[config.mk]
export PLATFORM = ihp-sg13g2
export DESIGN_NAME = tagged_regfile
export DESIGN_NICKNAME = d
export VERILOG_FILES = /design/src/rtl/cpu_pkg.sv /design/src/rtl/tagged_reg_entry.sv /design/src/rtl/tagged_regfile.sv
export SDC_FILE = /design/constraint.sdc
export NUM_CORES = 2
export LEC_CHECK = 0
export ABC_AREA = 1
export ABC_CLOCK_PERIOD_IN_PS = 1800
export BUFFER_PORTS_ARGS = -buffer_cell sg13g2_buf_2
export CORE_MARGIN = 20
export CORE_UTILIZATION = 30
export CTS_CLUSTER_SIZE = 7
export DETAILED_ROUTE_END_ITERATION = 8
export PLACE_DENSITY_LB_ADDON = 0.1
export SYNTH_ARGS = -nofsm -noshare
export SYNTH_HDL_FRONTEND = slang
export SYNTH_HIERARCHICAL = 1
export SYNTH_SLANG_ARGS = --single-unit
[constraint.sdc]
create_clock -name i_clk -period 1.8 [get_ports i_clk]
set_input_delay 0.36 -clock i_clk [delete_from_list [all_inputs] [get_ports i_clk]]
set_output_delay 0.36 -clock i_clk [all_outputs]
set_load 0.005 [all_outputs]
[src/rtl/cpu_pkg.sv]
// Core-wide shared types and default widths for the out-of-order pipeline.
package cpu_pkg;

  localparam int unsigned XLEN_DEFAULT = 32;
  localparam int unsigned TAGW_DEFAULT = 5;

  typedef logic [TAGW_DEFAULT-1:0] rob_tag_t;

  typedef struct packed {
    logic     busy;
    rob_tag_t tag;
  } reg_status_t;

endpackage

[src/rtl/tagged_reg_entry.sv]
// One architectural register: value plus busy bit and youngest-producer ROB tag.
module tagged_reg_entry
  import cpu_pkg::*;
#(
  parameter int unsigned XLEN = XLEN_DEFAULT,
  parameter int unsigned TAGW = TAGW_DEFAULT
) (
  input  logic            i_clk,
  input  logic            i_reset,
  input  logic            i_commit_we,
  input  logic [XLEN-1:0] i_commit_data,
  input  logic            i_commit_tag_match,
  input  logic            i_alloc_we,
  input  logic [TAGW-1:0] i_alloc_tag,
  input  logic            i_flush,
  output logic [XLEN-1:0] o_value,
  output logic            o_busy,
  output logic [TAGW-1:0] o_tag
);

  logic [XLEN-1:0] r_value;
  logic            r_busy;
  logic [TAGW-1:0] r_tag;

  always_ff @(posedge i_clk) begin
    if (i_reset) begin
      r_value <= '0;
      r_busy  <= 1'b0;
      r_tag   <= '0;
    end else begin
      if (i_commit_we) r_value <= i_commit_data;
      // Flush kills the dispatching instruction; alloc beats a same-cycle release.
      if (i_flush) begin
        r_busy <= 1'b0;
      end else if (i_alloc_we) begin
        r_busy <= 1'b1;
        r_tag  <= i_alloc_tag;
      end else if (i_commit_we && r_busy && i_commit_tag_match) begin
        r_busy <= 1'b0;
      end
    end
  end

  assign o_value = r_value;
  assign o_busy  = r_busy;
  assign o_tag   = r_tag;

endmodule

[src/rtl/tagged_regfile.sv]
// Register file with per-register busy/tag scoreboard, commit bypass and flush.
module tagged_regfile
  import cpu_pkg::*;
#(
  parameter int unsigned XLEN  = XLEN_DEFAULT,
  parameter int unsigned NREGS = 32,
  parameter int unsigned NRD   = 2,
  parameter int unsigned TAGW  = TAGW_DEFAULT,
  localparam int unsigned AW   = $clog2(NREGS)
) (
  input  logic                i_clk,
  input  logic                i_reset,
  input  logic [NRD*AW-1:0]   i_rd_addr,
  output logic [NRD*XLEN-1:0] o_rd_data,
  output logic [NRD-1:0]      o_rd_busy,
  output logic [NRD*TAGW-1:0] o_rd_tag,
  input  logic                i_alloc_en,
  input  logic [AW-1:0]       i_alloc_rd,
  input  logic [TAGW-1:0]     i_alloc_tag,
  input  logic                i_commit_en,
  input  logic [AW-1:0]       i_commit_rd,
  input  logic [TAGW-1:0]     i_commit_tag,
  input  logic [XLEN-1:0]     i_commit_data,
  input  logic                i_flush
);

  logic [NREGS-1:0][XLEN-1:0] w_value;
  logic [NREGS-1:0]           w_busy;
  logic [NREGS-1:0][TAGW-1:0] w_tag;

  // Register 0 is hardwired to zero and never busy.
  assign w_value[0] = '0;
  assign w_busy[0]  = 1'b0;
  assign w_tag[0]   = '0;

  for (genvar i = 1; i < NREGS; i++) begin : g_entry
    logic w_commit_we;
    logic w_alloc_we;

    assign w_commit_we = i_commit_en && (i_commit_rd == AW'(i));
    assign w_alloc_we  = i_alloc_en && (i_alloc_rd == AW'(i));

    tagged_reg_entry #(
      .XLEN(XLEN),
      .TAGW(TAGW)
    ) u_entry (
      .i_clk             (i_clk),
      .i_reset           (i_reset),
      .i_commit_we       (w_commit_we),
      .i_commit_data     (i_commit_data),
      .i_commit_tag_match(w_tag[i] == i_commit_tag),
      .i_alloc_we        (w_alloc_we),
      .i_alloc_tag       (i_alloc_tag),
      .i_flush           (i_flush),
      .o_value           (w_value[i]),
      .o_busy            (w_busy[i]),
      .o_tag             (w_tag[i])
    );
  end

  for (genvar p = 0; p < NRD; p++) begin : g_rd
    logic [AW-1:0] w_addr;
    assign w_addr = i_rd_addr[p*AW +: AW];

    always_comb begin
      o_rd_data[p*XLEN +: XLEN] = w_value[w_addr];
      o_rd_busy[p]              = w_busy[w_addr];
      o_rd_tag[p*TAGW +: TAGW]  = w_tag[w_addr];
      // Bypass the committing value; same-cycle allocation stays invisible.
      if (i_commit_en && (i_commit_rd == w_addr) && (w_addr != '0)) begin
        o_rd_data[p*XLEN +: XLEN] = i_commit_data;
        if (w_busy[w_addr] && (w_tag[w_addr] == i_commit_tag)) o_rd_busy[p] = 1'b0;
      end
    end
  end

endmodule

==> reports/results.txt <==
By area, the combinational part of the netlist is dominated by compound AO/OA/AOI/OAI gates. The HPWL after detailed placement is 456 mm, and the deepest level of the CTS H-tree is 5. In this run the count of I/O pins placed on the die edge is 143. For the number of maximum-capacitance violations, the log shows 0. The overall track demand over capacity in global routing was 0.128; the fraction of synthesized cell area taken by the top area cell type was 0.385.

The relative slew slack came out at 0.727. Critical path start-end classification: in2out. The worst register-to-register path begins at g_entry[16].u_entry/o_tag[0]. The number of failing hold endpoints at the final stage came out at 0. Sorting the synthesized cells by how often they occur yields 1939 x a21oi_1, 1766 x o21ai_1, 1687 x inv_1, 1211 x nand2_1, 1178 x dfrbpq_1. The required time of the critical path was 1.44 ns; the total number of clock tree sinks was 1178. The run gives 85 as the final count of negative-setup-slack endpoints. The tools report the kind of end point of the critical path as a primary output. First-pass GRT wire length: 771 mm. The checks that failed: max-fanout violations, negative setup slack. The count of cells along the worst register-to-register path came out at 21. The design received a total of 0 well taps at floorplan. The portion of the post-synthesis area used by sequential elements was 0.385. The classification of the worst-slack hold path was in2reg. After detailed routing, the average wire length per cell comes to 41.5 µm. The number of global-route vias before repair is 82000. Die width: 747 µm. Cell type of the slowest stage on the worst timing path: nand3_1. The worst-case vdd ir drop is 18.2 mV, and the core region area is 0.496 mm².

The detail-routed via count per cell is 6.26, and the final hold slack is 0.158 ns. The synthesized-area fraction occupied by ao, oa, aoi and oai cells was 0.249; the least setup slack across all paths after layout was -0.518 ns. Counting along the longest clock path gives a buffer depth of 4. Counting every instance in the synthesized netlist gives 10700. For hold timing, the worst endpoint is g_entry[18].u_entry/o_value[22].

Start point of the worst min-delay path: i_commit_data[22]. Number of nets still failing antenna checks after routing: 0. The total die area is 0.557 mm², and the post-synthesis xor/xnor area fraction is 0.00804.

The filler cells instantiated in the layout total 32100. Setup repair after global routing could not meet its margin everywhere. The worst setup path is launched from an input pin.

The final worst-path cycle share was 1.29; the flip-flop and latch area was 0.0579 mm². The fraction of layout instances using a drive strength above 1 was 0.177. After clock tree synthesis, the clock-pin slew on the worst setup and hold paths is 0.03 ns.

The post-synthesis mux area share was 0.00230; the total wire length was 574 mm. The logs give 0.0207 ns for the final clock skew and 17 for the maximum number of pins on one net before global-route repair. After the last flow step, the layout net total stands at 13900.

The logs give 34 for the count of warnings emitted by yosys and 0 for the final number of max-transition violations. For the final core area utilization, the log shows 0.385. The flow ran to the end, but the final reports show violations. Static timing analysis puts the maximum clock frequency at 431 MHz.

The height of the die is 747 µm. Initial core utilization: 0.302. After floorplanning, the core was divided into 186 placement rows. The number of max-fanout violations in the final report is 2. Summing all multi-input logic gate instances after layout gives 0.0637 mm².

The number of storage elements in the synthesis netlist came out at 1178. The total power per unit cell area came out at 383 mW/mm². The worst hold path was traced through 3 stages.

The cell area that synthesis handed to floorplanning was 0.150 mm². The most frequent cell after synthesis was a21oi_1. The routed design could run at a clock period as short as 2.32 ns. For the static leakage power, the log shows 20300 nW. Most area-hungry cell type in the Yosys netlist: dfrbpq_1.

Counting the buffers created by CTS gives 218. Global routing finished with a remaining overflow of 0. After detailed routing, the number of remaining DRC violations is 0. The post-synthesis area per instance was 13.9 µm². The post-synthesis simple-gate area fraction was 0.154. The clock reaches the later pin of the worst-skew pair after 0.47 ns.

TritonCTS built the clock tree. The count of input and output buffers is 142. Yosys attributes the largest share of cell area to dfrbpq_1 39%, a21oi_1 12%, o21ai_1 11%.

The root buffer cell chosen for the clock tree is buf_16. Routability-driven placement finished with a final weighted congestion of 0.529. The main flop type after synthesis was dfrbpq_1. The number of detailed-route iterations in the first pass is 5.

Walking the worst path, the cells encountered are buf_16, buf_16, inv_16, nor2_2, buf_2, buf_16, buf_16, buf_4, buf_4, nand3_1, nand2_1, nor2b_1, nor2_1, nand2_2, nand2_2, nand2_2, nand2_2, nand3_1, nor2_2, nor2b_2, buf_2. For this run, the slowest stage of the critical path takes 0.12 ns. The count of vias placed by the detailed router was 86600; the arrival time at the worst endpoint was 1.96 ns.

The transition time at the pin with the least slew margin was 0.685 ns; the critical-path maximum fanout was 5. The number of antenna violations at the first check in global routing came out at 14. The worst register-to-register path ends at g_entry[16].u_entry/o_busy.

The signed area change from the synthesized netlist to the final layout works out to 27.6%. After the first detailed-routing iteration, the DRC count stood at 6507. For flop-to-flop paths, the worst setup slack is 0.04 ns.

The run gives 37 as the post-synthesis cell type count.
## worst max-delay path by stage
stage	from	end	slack [ns]	cells after the start
floorplan	i_rd_addr[7]	o_rd_data[58]	0.11	13
detailed placement	i_rd_addr[0]	o_rd_busy[0]	-1.06	19
finish	i_rd_addr[0]	o_rd_busy[0]	-0.52	21
global placement	i_rd_addr[5]	o_rd_data[53]	-1.01	12
global route	g_entry[11].u_entry/o_value[29]	o_rd_data[61]	-0.73	9
CTS	g_entry[14].u_entry/o_value[29]	o_rd_data[61]	-0.63	9
## worst max-delay path, delay by kind of cell
family / cells / cell delay [ns]
simple gates: 12 / 0.87
buf+inv: 9 / 0.72
## final cells by class
| type | count | area share |
|---|---|---|
| Multi-Input combinational cell | 6892 | 0.333 |
| Sequential cell | 1178 | 0.303 |
| Timing Repair Buffer | 2595 | 0.211 |
| Clock buffer | 228 | 0.0541 |
| Inverter | 1760 | 0.0537 |
| Tie cell | 1178 | 0.0447 |
| Antenna cell | 3 | 0.0000854 |
## state kept, by name, indices dropped and copies added, names as in the netlist
signal	count
g_entry.u_entry/o_tag	155
g_entry.u_entry/o_busy	31
g_entry.u_entry/o_value	992
## cell families after synthesis
family / Yosys count
multiplexers: 19
flip-flops: 1178
other: 31
AND/OR/NAND/NOR: 2771
buffers and inverters: 2647
AO/OA/AOI/OAI: 4019
XOR/XNOR: 83
## power by group
group	switching [W]	internal, W
logic	0.00525	0.00365
registers	0.000186	0.0359
clock network	0.00980	0.0184
total	0.0152	0.0580
## cells in the final DEF (no fill, tap or decap), drive strengths merged
cell type and n:
nor2b 188, nand3 583, mux2 19, inv 1760
dlygate4sd3 15, nand2b 304, a22oi 197, nor3 93
or2 1, nor4 20, a21oi 1942, buf 2808
antennanp 3, nand2 1221, nor2 221, and3 3
nand3b 22, tiehi 1178, a21o 51, and2 27
dfrbpq 1178, a221oi 63, and4 13, xor2 45
xnor2 38, o21ai 1766, nand4 75
## layer usage
metal	vias up	GRT usage	routed length, µm
Metal1	41500	-	-
Metal2	41300	0.291	271000
Metal3	3743	0.219	269000
Metal5	-	0.000703	1460
Metal4	103	0.00690	32500
## per-stage QoR
stage               instance area [µm²]  setup WS, ns  TNS, ns  total power [W]  cells
floorplan                        158000         0.114        0           0.0404  11900
global placement                 168000         -1.01  -170.11           0.0438  13300
detailed placement               168000         -1.06  -169.94           0.0438  13300
CTS                              187000        -0.629   -33.96           0.0728  13700
global route                     191000        -0.734   -40.24           0.0751  13800
finish                           191000        -0.518   -27.66           0.0732  13800
## repair_timing
| action | 4_1_cts | 5_1_grt |
|---|---|---|
| resized for setup | 854 | 517 |
| endpoints found under the setup margin | 76 | 86 |
| hold buffers | 15 | 0 |
| endpoints found under the hold margin | 49 | 0 |
| setup buffers | 200 | 143 |
| pin swaps | 326 | 344 |
| gates cloned | 0 | 0 |
Note: power is estimated with default switching activity, not from simulation.
